## src/rtl/gpio_bank.sv

```systemverilog
// gpio_bank: memory-mapped GPIO with per-pin direction, set/clr/toggle, synchronised inputs and edge IRQs.
// Writes land on the strobe edge, reads return one cycle later; no backpressure, a strobe is accepted every cycle.
module gpio_bank #(
  parameter int unsigned WIDTH       = 32,
  parameter logic [31:0] BASE_ADDR   = 32'd1024,
  parameter int unsigned SYNC_STAGES = 2
) (
  input  logic             clk,
  input  logic             rst,
  input  logic             wr_en,
  input  logic             rd_en,
  input  logic [31:0]      addr,
  input  logic [31:0]      in_data,
  output logic [31:0]      rd_data,
  output logic             rd_valid,
  input  logic [WIDTH-1:0] gpio_in,
  output logic [WIDTH-1:0] gpio_out,
  output logic [WIDTH-1:0] gpio_oe,
  output logic             irq
);

  localparam logic [3:0] OFF_DATA_OUT = 4'd0;
  localparam logic [3:0] OFF_DIR      = 4'd1;
  localparam logic [3:0] OFF_SET      = 4'd2;
  localparam logic [3:0] OFF_CLR      = 4'd3;
  localparam logic [3:0] OFF_TOGGLE   = 4'd4;
  localparam logic [3:0] OFF_DATA_IN  = 4'd5;
  localparam logic [3:0] OFF_IRQ_EN   = 4'd6;
  localparam logic [3:0] OFF_IRQ_STS  = 4'd7;
  localparam logic [3:0] OFF_EDGE_SEL = 4'd8;

  logic [WIDTH-1:0] data_out;
  logic [WIDTH-1:0] dir;
  logic [WIDTH-1:0] irq_en;
  logic [WIDTH-1:0] irq_status;
  logic [WIDTH-1:0] edge_sel;
  logic [SYNC_STAGES-1:0][WIDTH-1:0] sync;
  logic [WIDTH-1:0] prev;

  logic             hit;
  logic             wr_hit;
  logic [3:0]       off;
  logic [WIDTH-1:0] wdat;
  logic [WIDTH-1:0] sync_q;
  logic [WIDTH-1:0] evt;
  logic [WIDTH-1:0] w1c;
  logic [31:0]      rd_mux;
  logic             unused_bits;

  assign hit         = (addr[31:6] == BASE_ADDR[31:6]);
  assign off         = addr[5:2];
  assign wr_hit      = wr_en && hit;
  assign wdat        = in_data[WIDTH-1:0];
  assign sync_q      = sync[SYNC_STAGES-1];
  assign unused_bits = ^{addr[1:0], in_data};

  // Edge detect compares the last synchronised stage against its one-cycle history.
  assign evt = irq_en & ((edge_sel & sync_q & ~prev) | (~edge_sel & ~sync_q & prev));
  assign w1c = (wr_hit && off == OFF_IRQ_STS) ? wdat : '0;

  always_comb begin
    rd_mux = '0;
    if (hit) begin
      case (off)
        OFF_DATA_OUT: rd_mux[WIDTH-1:0] = data_out;
        OFF_DIR:      rd_mux[WIDTH-1:0] = dir;
        OFF_DATA_IN:  rd_mux[WIDTH-1:0] = sync_q;
        OFF_IRQ_EN:   rd_mux[WIDTH-1:0] = irq_en;
        OFF_IRQ_STS:  rd_mux[WIDTH-1:0] = irq_status;
        OFF_EDGE_SEL: rd_mux[WIDTH-1:0] = edge_sel;
        default:      rd_mux = '0;
      endcase
    end
  end

  always_ff @(posedge clk) begin
    if (rst) begin
      data_out   <= '0;
      dir        <= '0;
      irq_en     <= '0;
      irq_status <= '0;
      edge_sel   <= '0;
      sync       <= '0;
      prev       <= '0;
      rd_data    <= '0;
      rd_valid   <= 1'b0;
    end else begin
      sync <= {sync[SYNC_STAGES-2:0], gpio_in};
      prev <= sync_q;
      if (wr_hit) begin
        case (off)
          OFF_DATA_OUT: data_out <= wdat;
          OFF_DIR:      dir      <= wdat;
          OFF_SET:      data_out <= data_out | wdat;
          OFF_CLR:      data_out <= data_out & ~wdat;
          OFF_TOGGLE:   data_out <= data_out ^ wdat;
          OFF_IRQ_EN:   irq_en   <= wdat;
          OFF_EDGE_SEL: edge_sel <= wdat;
          default: ;
        endcase
      end
      // A coincident event re-sets a bit that the same write clears.
      irq_status <= (irq_status & ~w1c) | evt;
      rd_valid   <= rd_en;
      if (rd_en) rd_data <= rd_mux;
    end
  end

  assign gpio_out = data_out;
  assign gpio_oe  = dir;
  assign irq      = |(irq_status & irq_en);

endmodule

```

## config.mk

```make
export PLATFORM = ihp-sg13g2
export DESIGN_NAME = gpio_bank
export DESIGN_NICKNAME = d
export VERILOG_FILES = /design/src/rtl/gpio_bank.sv
export SDC_FILE = /design/constraint.sdc
export NUM_CORES = 1
export LEC_CHECK = 0
export ABC_AREA = 1
export BUFFER_PORTS_ARGS = -buffer_cell sg13g2_buf_2
export CAP_MARGIN = 10
export CORE_UTILIZATION = 40
export CTS_CLUSTER_SIZE = 6
export DETAILED_ROUTE_END_ITERATION = 6
export GPL_TIMING_DRIVEN = 0
export HOLD_SLACK_MARGIN = 0.08
export PLACE_DENSITY_LB_ADDON = 0.25
export SLEW_MARGIN = 25
export SYNTH_ARGS = -nofsm -noshare
export SYNTH_HDL_FRONTEND = slang
export SYNTH_SLANG_ARGS = --single-unit
```

## constraint.sdc

```tcl
create_clock -name clk -period 1.25 [get_ports clk]
set_clock_uncertainty 0.15 [all_clocks]
set_input_delay 0.1875 -clock clk [delete_from_list [all_inputs] [get_ports clk]]
set_output_delay 0.1875 -clock clk [all_outputs]
set_load 0.01 [all_outputs]
```

==> metrics.txt, run 1 <==
# TYPE chip_impl_metric gauge
chip_impl_metric{name="synth-simple-area-share",unit="%"} 30.6
chip_impl_info{name="root_buffer",value="buf_8"} 1
chip_impl_metric{name="post_synth_inst_count",unit=""} 1713
chip_impl_metric{name="ios",unit=""} 198
chip_impl_metric{name="worst_case_vdd_ir_drop",unit="mV"} 27.2
chip_impl_info{name="violated_checks",value="setup timing"} 1
chip_impl_metric{name="h-tree-depth",unit=""} 3
chip_impl_metric{name="synth_area_per_cell",unit="µm²"} 15.6
chip_impl_metric{name="crit_fanout",unit=""} 4
chip_impl_metric{name="synthXorXnorAreaFrac",unit="%"} 0
chip_impl_metric{name="setup-violations-final",unit=""} 2
chip_impl_metric{name="drc_errors",unit=""} 0
chip_impl_metric{name="cap_violations",unit=""} 0
chip_impl_metric{name="fin_nets",unit=""} 2523
chip_impl_metric{name="routabilityCongestion",unit=""} 0.480
chip_impl_metric{name="synth_compound_gate_area_share",unit="%"} 9.79
chip_impl_metric{name="first_global_vias",unit=""} 13693
chip_impl_metric{name="groute.usage.overall",unit="%"} 11.5
chip_impl_metric{name="worst_path_largest_cell_delay",unit="ns"} 0.20
chip_impl_metric{name="antenna_found_initial",unit=""} 0
chip_impl_metric{name="holdWs",unit="ns"} 0.104
chip_impl_metric{name="cellLeakagePower",unit="nW"} 2110
chip_impl_info{name="timing.critical_path.mode_cell",value="nand2_2"} 1
chip_impl_metric{name="finalWirelength",unit="µm"} 76900
chip_impl_info{name="synth.area.top_cells",value="dfrbpq_1 (53%), nor2_1 (9.1%), nand2_1 (7.4%)"} 1
chip_impl_info{name="worst_r2r_startpoint",value="gpio_out[23]"} 1
chip_impl_metric{name="diodes",unit=""} 0
chip_impl_metric{name="wire_per_inst",unit="µm"} 31.7
chip_impl_metric{name="drive_above_1_share",unit="%"} 21.4
chip_impl_metric{name="die_h",unit="µm"} 293
chip_impl_metric{name="fanout_violations",unit=""} 0
chip_impl_info{name="hold_start",value="sync[13]"} 1
chip_impl_metric{name="grt_first_pass_wirelength",unit="µm"} 110000
chip_impl_metric{name="powerDensity",unit="mW/mm²"} 659
chip_impl_metric{name="placementRows",unit=""} 68
chip_impl_info{name="critical_path_class",value="flip-flop to primary output"} 1
chip_impl_metric{name="drt.antenna.violating_nets",unit=""} 0
chip_impl_metric{name="total_chip_power",unit="mW"} 24.0
chip_impl_info{name="startpoint_type_of_the_worst_setup_path",value="flip-flop"} 1
chip_impl_info{name="timing.rr.end",value="rd_data[23]"} 1
chip_impl_metric{name="depth_of_the_worst_hold_timing_path",unit=""} 1
chip_impl_metric{name="synth_sequential_area_ratio",unit="%"} 53.0
chip_impl_metric{name="grt.metal2_usage",unit="%"} 26.6
chip_impl_info{name="cell_breakdown_of_the_critical_path",value="nand2_2 > nand2_2 > a221oi_1 > nand2_1 > nor4_2 > nand2b_1 > buf_2"} 1
chip_impl_metric{name="cts_made_buffers",unit=""} 58
chip_impl_metric{name="register_area",unit="mm²"} 0.0142
chip_impl_metric{name="multi_input_combinational_cell_area",unit="mm²"} 0.0110
chip_impl_metric{name="finalHoldViolations",unit=""} 0
chip_impl_metric{name="drt_iter0_markers",unit=""} 926
chip_impl_info{name="clock_tree_from_tritoncts",value="built"} 1
chip_impl_info{name="synth_largest_area_cell",value="dfrbpq_1"} 1
chip_impl_metric{name="core",unit="mm²"} 0.0663
chip_impl_metric{name="tapcell.inserted",unit=""} 0
chip_impl_metric{name="reg2reg_setup_slack",unit="ns"} 0.21
chip_impl_metric{name="area_delta_synth_final",unit="%"} 36.2
chip_impl_info{name="yosys_most_used_dff",value="dfrbpq_1"} 1
chip_impl_metric{name="final.min_clock_period",unit="ns"} 1.69
chip_impl_metric{name="drt_pass1_iterations",unit=""} 5
chip_impl_info{name="globalRoute.busiestLayer",value="Metal2"} 1
chip_impl_info{name="holdCritPathClass",value="flip-flop to flip-flop"} 1
chip_impl_metric{name="global_routing_usage_on_metal4",unit="%"} 1.09
chip_impl_metric{name="fill_cells",unit=""} 3690
chip_impl_info{name="combinational_family_with_the_most_area_after_synthesis",value="simple AND/OR/NAND/NOR gates"} 1
chip_impl_info{name="critPathCaptureType",value="primary output"} 1
chip_impl_metric{name="critical_path.n_buffers_inverters",unit=""} 1
chip_impl_metric{name="fp.dieArea",unit="mm²"} 0.0861
chip_impl_metric{name="cts.sink_count",unit=""} 289
chip_impl_metric{name="start_util",unit="%"} 40.3
chip_impl_metric{name="yosys_warnings",unit=""} 1
chip_impl_metric{name="critical_path_required",unit="ns"} 0.91
chip_impl_metric{name="cts-root-to-sink-buffers",unit=""} 3
chip_impl_metric{name="worst-r2r-cell-count",unit=""} 6
chip_impl_metric{name="worst_pin_slew",unit="ns"} 0.351
chip_impl_metric{name="achievable-frequency",unit="MHz"} 593
chip_impl_info{name="outcome",value="complete, but fails checks"} 1
chip_impl_metric{name="via_per_inst",unit=""} 5.68
chip_impl_metric{name="synthDistinctLibCells",unit=""} 27
chip_impl_metric{name="grt_start_max_net_pins",unit=""} 9
chip_impl_metric{name="buffer_ports.inserted",unit=""} 162
chip_impl_info{name="timing.critical_path.max_delay_family",value="simple AND/OR/NAND/NOR gates"} 1
chip_impl_metric{name="synthesis.area",unit="mm²"} 0.0267
chip_impl_metric{name="clk_latency",unit="ns"} 0.34
chip_impl_metric{name="pre_cts_slack",unit="ns"} -1.23
chip_impl_info{name="rsz0062_at_grt",value="true"} 1
chip_impl_metric{name="synthDominantCellAreaShare",unit="%"} 53.0
chip_impl_info{name="critical-path-slowest-cell",value="dfrbpq_2"} 1
chip_impl_metric{name="gr-usage-metal3",unit="%"} 19.0
chip_impl_metric{name="min_period_over_period",unit="%"} 135
chip_impl_metric{name="post_synth_mux_area_share",unit="%"} 0
chip_impl_metric{name="layout_setup_ws",unit="ns"} -0.436
chip_impl_metric{name="timing.final.max_slew_violations",unit=""} 0
chip_impl_metric{name="worst_ep_arrival_time",unit="ns"} 1.35
chip_impl_metric{name="yosys_register_bits",unit=""} 289
chip_impl_metric{name="global_route.overflow_total",unit=""} 0
chip_impl_metric{name="cts.reportedPaths.clkPinSlew",unit="ns"} 0.03
chip_impl_metric{name="slew-limit-headroom",unit="%"} 86.0
chip_impl_info{name="hold_path_end",value="sync_q[13]"} 1
chip_impl_metric{name="detailedPlacementHpwl",unit="µm"} 59600
chip_impl_metric{name="detailroute.via_count",unit=""} 13794
chip_impl_metric{name="dieWidth",unit="µm"} 293
sequential cells by signal, summed over array words and instances (netlist names), 32 cells and up:
signal      flops
gpio_oe        32
irq_status     32
rd_data        32
sync           32
prev           32
sync_q         32
irq_en         32
edge_sel       32
gpio_out       32
area by class of cell:
cell class              instances  area share [%]
tie cells                     289            5.77
plain buffers                 135            4.42
inverters                      51           0.918
clock buffers                  65            7.57
repair buffers                365            12.1
clock inverters                 2          0.0449
flip-flops and latches        289            39.0
multi-input cells            1234            30.2
where the power goes:
part / switching (mW) / total, mW / internal (mW)
combinational: 0.637 / 1.06 / 0.427
sequential: 0.0254 / 12.7 / 12.7
clock: 3.23 / 10.2 / 6.98
total: 3.90 / 24.0 / 20.1
stage by stage:
stage	cell area (µm²)	std cells	TNS (ns)	utilization, %
floorplan	28800	2001	-0.0311	-
global placement	30300	2163	-64.24	45.7
CTS	35600	2421	-0.483	53.8
global route	36400	2430	-0.642	54.9
detailed placement	31000	2261	-135.13	46.8
finish	36400	2430	-0.461	54.9
cells by family after synthesis:
family | count (synthesis)
AO/OA/AOI/OAI | 276
buffers and inverters | 189
flip-flops | 289
other | 1
AND/OR/NAND/NOR | 958
what timing repair did:
item,in CTS,in global routing
endpoints found under the setup margin,217,187
gates resized for setup,138,114
endpoints found under the hold margin,186,0
setup buffers,24,14
pin swaps,17,26
cloned,0,0
hold buffers,69,0
worst max path at each step:
stage | startpoint | endpoint | slack (ns) | cells after the start
3_3_place_gp | addr[4] | gpio_out[14] | -0.47 | 11
3_5_place_dp | addr[5] | rd_data[26] | -1.23 | 12
6_report | irq_en[10] | irq | -0.44 | 7
2_1_floorplan | addr[10] | edge_sel[16] | -0.002 | 12
4_1_cts | irq_en[15] | irq | -0.44 | 6
5_1_grt | irq_status[24] | irq | -0.52 | 7
routing by layer:
metal   up-vias  wire, µm
Metal4        8      5090
Metal1     7017         -
Metal3      466     35100
Metal5        -        23
Metal2     6303     36700
synthesized netlist by cell type (6+ instances only):
cell / count
nor3_1: 44
nand2_1: 274
nor2b_1: 97
a21oi_1: 170
nand2_2: 9
a22oi_1: 44
nand3_1: 92
nor2_2: 8
nor2_1: 334
dfrbpq_1: 289
buf_1: 77
buf_8: 16
inv_1: 45
a221oi_1: 6
nand3b_1: 32
nor3_2: 61
buf_2: 28
o21ai_1: 56
buf_4: 17
cell usage in the layout, fill, tap and decap left out, drive strengths merged, types with 32 or more instances in the layout:
| master | synthesis | final |
|---|---|---|
| dfrbpq | 289 | 289 |
| nand3 | 92 | 92 |
| tiehi | 1 | 289 |
| dlygate4sd3 | 0 | 69 |
| nand2 | 283 | 283 |
| nor2 | 342 | 342 |
| a22oi | 44 | 44 |
| nor3 | 105 | 105 |
| buf | 138 | 496 |
| inv | 51 | 53 |
| o21ai | 56 | 56 |
| nand3b | 32 | 32 |
| nor2b | 97 | 97 |
| a21oi | 170 | 170 |
Power figures use the tool's default switching activity.
==> run 2, diff against run 1 <==
- BUFFER_PORTS_ARGS: -buffer_cell sg13g2_buf_2 -> -buffer_cell sg13g2_buf_4
- CTS_BUF_LIST: unset -> sg13g2_buf_2
==> metrics.txt, run 2 (synthesis gave the netlist of run 1 again) <==
# TYPE chip_impl_metric gauge
chip_impl_metric{name="slew-limit-headroom",unit="%"} 83.6
chip_impl_metric{name="cts.reportedPaths.clkPinSlew",unit="ns"} 0.06
chip_impl_metric{name="critical_path_required",unit="ns"} 0.91
chip_impl_metric{name="drt.antenna.violating_nets",unit=""} 0
chip_impl_metric{name="place_area",unit="mm²"} 0.0319
chip_impl_info{name="critical-path-slowest-cell",value="dfrbpq_2"} 1
chip_impl_metric{name="powerDensity",unit="mW/mm²"} 485
chip_impl_metric{name="cts_made_buffers",unit=""} 89
chip_impl_metric{name="drc_errors",unit=""} 0
chip_impl_info{name="cell_breakdown_of_the_critical_path",value="nand2_1 > nand2_1 > a221oi_1 > nand2_1 > nor4_2 > nand2b_2 > buf_4"} 1
chip_impl_info{name="rsz0062_at_grt",value="true"} 1
chip_impl_metric{name="total_chip_power",unit="mW"} 17.9
chip_impl_metric{name="fanout_violations",unit=""} 1
chip_impl_info{name="timing.critical_path.max_delay_family",value="simple AND/OR/NAND/NOR gates"} 1
chip_impl_info{name="outcome",value="complete, but fails checks"} 1
chip_impl_metric{name="cellLeakagePower",unit="nW"} 2060
chip_impl_metric{name="timing.final.max_slew_violations",unit=""} 0
chip_impl_metric{name="worst_path_largest_cell_delay",unit="ns"} 0.21
chip_impl_metric{name="grt_first_pass_wirelength",unit="µm"} 111000
chip_impl_info{name="critical_path_class",value="flip-flop to primary output"} 1
chip_impl_metric{name="fin_nets",unit=""} 2684
chip_impl_metric{name="h-tree-depth",unit=""} 4
chip_impl_metric{name="global_route.overflow_total",unit=""} 0
chip_impl_metric{name="dieWidth",unit="µm"} 293
chip_impl_metric{name="layout_setup_ws",unit="ns"} -0.612
chip_impl_metric{name="cts-root-to-sink-buffers",unit=""} 3
chip_impl_metric{name="fp.dieArea",unit="mm²"} 0.0861
chip_impl_metric{name="routabilityCongestion",unit=""} 0.480
chip_impl_metric{name="cap_violations",unit=""} 0
chip_impl_metric{name="achievable-frequency",unit="MHz"} 537
chip_impl_metric{name="worst_case_vdd_ir_drop",unit="mV"} 9.40
chip_impl_info{name="most-common-layout-cells",value="nor2_1 (334), tiehi (289), nand2_1 (270), buf_1 (238), dfrbpq_1 (186)"} 1
chip_impl_metric{name="clk_latency",unit="ns"} 0.55
chip_impl_metric{name="die_h",unit="µm"} 293
chip_impl_metric{name="reg2reg_setup_slack",unit="ns"} 0.07
chip_impl_metric{name="ios",unit=""} 198
chip_impl_metric{name="diodes",unit=""} 0
chip_impl_metric{name="grt_start_max_net_pins",unit=""} 17
chip_impl_metric{name="first_global_vias",unit=""} 13906
chip_impl_metric{name="cts.sink_count",unit=""} 289
chip_impl_metric{name="finalHoldViolations",unit=""} 1
chip_impl_metric{name="route.metal3.wl",unit="µm"} 35500
chip_impl_info{name="root_buffer",value="buf_2"} 1
chip_impl_metric{name="worst_ep_arrival_time",unit="ns"} 1.52
chip_impl_metric{name="wire_length_on_metal4",unit="µm"} 5550
chip_impl_metric{name="placementRows",unit=""} 68
chip_impl_metric{name="detailedPlacementHpwl",unit="µm"} 60300
chip_impl_metric{name="final.min_clock_period",unit="ns"} 1.86
chip_impl_info{name="violated_checks",value="hold timing, fanout limit, setup timing"} 1
chip_impl_metric{name="critical_path.n_buffers_inverters",unit=""} 1
chip_impl_metric{name="groute.usage.overall",unit="%"} 11.7
chip_impl_metric{name="drive_above_1_share",unit="%"} 21.9
chip_impl_metric{name="via_per_inst",unit=""} 5.60
chip_impl_metric{name="finalWirelength",unit="µm"} 79300
chip_impl_info{name="most_common_cell_after_layout_fill_and_taps_aside",value="nor2_1"} 1
chip_impl_metric{name="post-route-cell-area",unit="mm²"} 0.0368
chip_impl_metric{name="drt_pass1_iterations",unit=""} 5
chip_impl_metric{name="start_util",unit="%"} 40.3
chip_impl_metric{name="setup-violations-final",unit=""} 53
chip_impl_metric{name="buffer_ports.inserted",unit=""} 162
chip_impl_metric{name="drt_iter0_markers",unit=""} 1151
chip_impl_info{name="holdCritPathClass",value="input pin to flip-flop"} 1
chip_impl_metric{name="core",unit="mm²"} 0.0663
chip_impl_metric{name="crit_fanout",unit=""} 4
chip_impl_metric{name="wire_per_inst",unit="µm"} 30.2
chip_impl_info{name="timing.critical_path.mode_cell",value="nand2_1"} 1
chip_impl_metric{name="tapcell.inserted",unit=""} 0
chip_impl_metric{name="antenna_found_initial",unit=""} 1
chip_impl_info{name="startpoint_type_of_the_worst_setup_path",value="flip-flop"} 1
chip_impl_metric{name="worst_pin_slew",unit="ns"} 0.410
chip_impl_info{name="critPathCaptureType",value="primary output"} 1
chip_impl_metric{name="detailroute.via_count",unit=""} 14728
chip_impl_metric{name="pre_cts_slack",unit="ns"} -1.30
chip_impl_metric{name="min_period_over_period",unit="%"} 149
chip_impl_info{name="clock_tree_from_tritoncts",value="built"} 1
chip_impl_metric{name="area_delta_synth_final",unit="%"} 37.7
chip_impl_metric{name="holdWs",unit="ns"} -0.0464
chip_impl_metric{name="detail_route.wirelength.metal2",unit="µm"} 38000
-- run 2: metal layers --
metal	up-vias	GRT usage, %	part of all wire [%]
Metal1	7333	-	-
Metal2	6691	27.6	48
Metal3	687	19.2	45
Metal4	17	0.800	7.0
Metal5	-	0	0.28
-- run 2: layout make-up --
class	count	area, µm²
fill	3732	29400
buffer	138	1440
inverter	51	318
sequential	289	14300
multi-input combinational	1234	10800
timing repair buffer	492	6670
clock buffer	97	880
clock inverter	38	212
tie	289	2100
-- run 2: path summary, 6_finish.rpt --
check / to / depth (start not counted) / startpoint
worst min-delay path: rd_data[1] / 9 / addr[18]
worst max-delay path: irq / 7 / irq_en[24]
worst min register to register: sync_q[12] / 1 / sync[12]
worst max register to register: rd_data[23] / 8 / gpio_out[23]
-- run 2: power by group --
| group | internal, mW | switching [mW] |
|---|---|---|
| clock network | 1.61 | 2.53 |
| logic | 0.481 | 0.634 |
| registers | 12.6 | 0.0261 |
| total | 14.7 | 3.19 |
-- run 2: through the flow --
| step | utilization [%] | instances | TNS [ns] |
|---|---|---|---|
| global route | 55.6 | 2628 | -2.12 |
| detailed placement | 48.1 | 2261 | -140.31 |
| finish | 55.6 | 2628 | -1.83 |
| global placement | 47.0 | 2163 | -65.58 |
| CTS | 52.7 | 2508 | -38.75 |
| floorplan | - | 2001 | -0.0311 |
-- run 2: worst reg2reg max path, stage by stage, from the launching register on --
cell and delay, ns:
dfrbpq_2 0.20, buf_1 0.08, buf_1 0.09, inv_1 0.05, nor2_1 0.07, nor3_1 0.12
nand3_1 0.16, nand2_1 0.06, a21oi_1 0.06
-- run 2: repair_timing --
| action | in CTS | in global routing |
|---|---|---|
| hold buffers | 105 | 8 |
| hold endpoints to repair | 202 | 21 |
| setup buffers | 7 | 113 |
| resized for setup | 63 | 202 |
| setup endpoints to repair | 103 | 318 |
| pin swaps | 7 | 1 |
==> run 3, diff against run 2 <==
- CORE_MARGIN: unset -> 18
==> metrics.txt, run 3 (synthesis gave the netlist of run 1 again) <==
# TYPE chip_impl_metric gauge
chip_impl_metric{name="worst_case_vdd_ir_drop",unit="mV"} 5.64
chip_impl_metric{name="detailedPlacementHpwl",unit="µm"} 59800
chip_impl_metric{name="critical_path_required",unit="ns"} 0.91
chip_impl_info{name="outcome",value="complete, but fails checks"} 1
chip_impl_metric{name="ios",unit=""} 198
chip_impl_metric{name="detail_route.wirelength.metal2",unit="µm"} 37500
chip_impl_metric{name="global_route.overflow_total",unit=""} 0
chip_impl_info{name="most_common_cell_after_layout_fill_and_taps_aside",value="nor2_1"} 1
chip_impl_metric{name="placed_cells",unit=""} 2261
chip_impl_metric{name="layout.cells.non_filler",unit=""} 2585
chip_impl_metric{name="drt_pass1_iterations",unit=""} 5
chip_impl_metric{name="drive_above_1_share",unit="%"} 21.8
chip_impl_metric{name="grt_start_max_net_pins",unit=""} 17
chip_impl_info{name="root_buffer",value="buf_2"} 1
chip_impl_metric{name="fin_nets",unit=""} 2645
chip_impl_metric{name="fp.dieArea",unit="mm²"} 0.0867
chip_impl_metric{name="detailroute.via_count",unit=""} 14435
chip_impl_metric{name="start_util",unit="%"} 40.3
chip_impl_metric{name="placementRows",unit=""} 68
chip_impl_info{name="most-common-layout-cells",value="nor2_1 (334), tiehi (289), nand2_1 (269), buf_1 (211), dfrbpq_1 (194)"} 1
chip_impl_metric{name="drt_iter0_markers",unit=""} 1087
chip_impl_metric{name="h-tree-depth",unit=""} 4
chip_impl_info{name="critical_path_class",value="flip-flop to primary output"} 1
chip_impl_metric{name="route.metal3.wl",unit="µm"} 34600
chip_impl_metric{name="powerDensity",unit="mW/mm²"} 491
chip_impl_metric{name="antenna_found_initial",unit=""} 1
chip_impl_metric{name="tns",unit="ns"} -5.40
chip_impl_metric{name="finalHoldViolations",unit=""} 2
chip_impl_metric{name="timing.final.max_slew_violations",unit=""} 0
chip_impl_metric{name="worst_pin_slew",unit="ns"} 0.392
chip_impl_metric{name="drt.antenna.violating_nets",unit=""} 0
chip_impl_metric{name="final.min_clock_period",unit="ns"} 1.84
chip_impl_metric{name="holdWs",unit="ns"} -0.0328
chip_impl_metric{name="core",unit="mm²"} 0.0663
chip_impl_metric{name="finalWirelength",unit="µm"} 77800
chip_impl_metric{name="drc_errors",unit=""} 0
chip_impl_metric{name="clk_latency",unit="ns"} 0.53
chip_impl_metric{name="layout.core_utilization",unit="%"} 54.5
chip_impl_metric{name="reg2reg_setup_slack",unit="ns"} 0.15
chip_impl_info{name="rsz0062_at_grt",value="true"} 1
chip_impl_metric{name="min_period_over_period",unit="%"} 147
chip_impl_metric{name="cts.reportedPaths.clkPinSlew",unit="ns"} 0.06
chip_impl_metric{name="fanout_violations",unit=""} 1
chip_impl_info{name="holdCritPathClass",value="input pin to flip-flop"} 1
chip_impl_metric{name="fill_cells",unit=""} 3821
chip_impl_metric{name="layout_setup_ws",unit="ns"} -0.585
chip_impl_metric{name="buffer_ports.inserted",unit=""} 162
chip_impl_metric{name="tapcell.inserted",unit=""} 0
chip_impl_metric{name="routabilityCongestion",unit=""} 0.480
chip_impl_metric{name="dieWidth",unit="µm"} 294
chip_impl_info{name="critPathCaptureType",value="primary output"} 1
chip_impl_metric{name="wire_per_inst",unit="µm"} 30.1
chip_impl_metric{name="cts.sink_count",unit=""} 289
chip_impl_metric{name="worst_ep_arrival_time",unit="ns"} 1.50
chip_impl_metric{name="crit_fanout",unit=""} 3
chip_impl_metric{name="cts_made_buffers",unit=""} 87
chip_impl_info{name="violated_checks",value="hold timing, fanout limit, setup timing"} 1
chip_impl_metric{name="cellLeakagePower",unit="nW"} 2080
chip_impl_metric{name="cap_violations",unit=""} 0
chip_impl_info{name="clock_tree_from_tritoncts",value="built"} 1
chip_impl_metric{name="diodes",unit=""} 0
chip_impl_metric{name="wire_length_on_metal4",unit="µm"} 5320
chip_impl_metric{name="area_delta_synth_final",unit="%"} 35.0
chip_impl_info{name="startpoint_type_of_the_worst_setup_path",value="flip-flop"} 1
chip_impl_metric{name="first_global_vias",unit=""} 13798
chip_impl_metric{name="grt_first_pass_wirelength",unit="µm"} 110000
chip_impl_info{name="route.top_layer_used",value="Metal5"} 1
chip_impl_metric{name="die_h",unit="µm"} 294
chip_impl_metric{name="slew-limit-headroom",unit="%"} 84.4
chip_impl_metric{name="groute.usage.overall",unit="%"} 11.5
chip_impl_metric{name="via_per_inst",unit=""} 5.58
chip_impl_metric{name="setup-violations-final",unit=""} 93
chip_impl_metric{name="cts-root-to-sink-buffers",unit=""} 3
chip_impl_metric{name="achievable-frequency",unit="MHz"} 545
run 3: what timing repair did:
action / 4_1_cts / 5_1_grt
setup buffers: 5 / 84
gates resized for setup: 50 / 166
pin swaps: 7 / 3
endpoints found under the hold margin: 201 / 14
setup endpoints to repair: 72 / 308
hold buffers: 105 / 4
run 3: critical path, cell delays in order, from the launching register on:
cell and delay [ns]:
dfrbpq_1 0.21, nand2_1 0.10, nand2_2 0.08, a221oi_1 0.14
nand4_1 0.15, nand2b_2 0.18, buf_4 0.11
run 3: metal layers:
metal,track usage (%),up-vias
Metal2,27.1,6563
Metal4,1.02,28
Metal1,-,7254
Metal3,18.7,590
Metal5,0.0640,-
run 3: metrics by stage:
stage,setup WS (ns),power [mW],hold slack (ns),instance area (µm²)
3_5_place_dp,-1.30,13.6,0.0986,31900
2_1_floorplan,-0.00163,13.2,0.0964,28800
5_1_grt,-0.703,18.3,-0.0936,36100
3_3_place_gp,-0.477,13.6,0.0988,31200
4_1_cts,-0.634,17.7,-0.0553,34800
6_report,-0.585,17.7,-0.0328,36100
run 3: report_power, final:
group	switching, mW	internal (mW)
combinational	0.630	0.476
clock	2.44	1.60
sequential	0.0259	12.6
total	3.09	14.6
run 3: path summary, 6_finish.rpt:
| check | startpoint | end | cells past startpoint |
|---|---|---|---|
| min | addr[18] | rd_data[1] | 9 |
| max reg2reg | gpio_out[25] | rd_data[25] | 7 |
| max | irq_status[2] | irq | 6 |
| min reg2reg | sync[29] | sync_q[29] | 1 |
run 3: area by class of cell:
cell class / instances / area [µm²] / share of cell area, %
flip-flops and latches: 289 / 14300 / 39.7
multi-input cells: 1234 / 10800 / 30.1
repair buffers: 455 / 5980 / 16.6
tie cells: 289 / 2100 / 5.81
plain buffers: 138 / 1450 / 4.01
clock buffers: 97 / 880 / 2.44
inverters: 51 / 318 / 0.880
clock inverters: 32 / 180 / 0.498
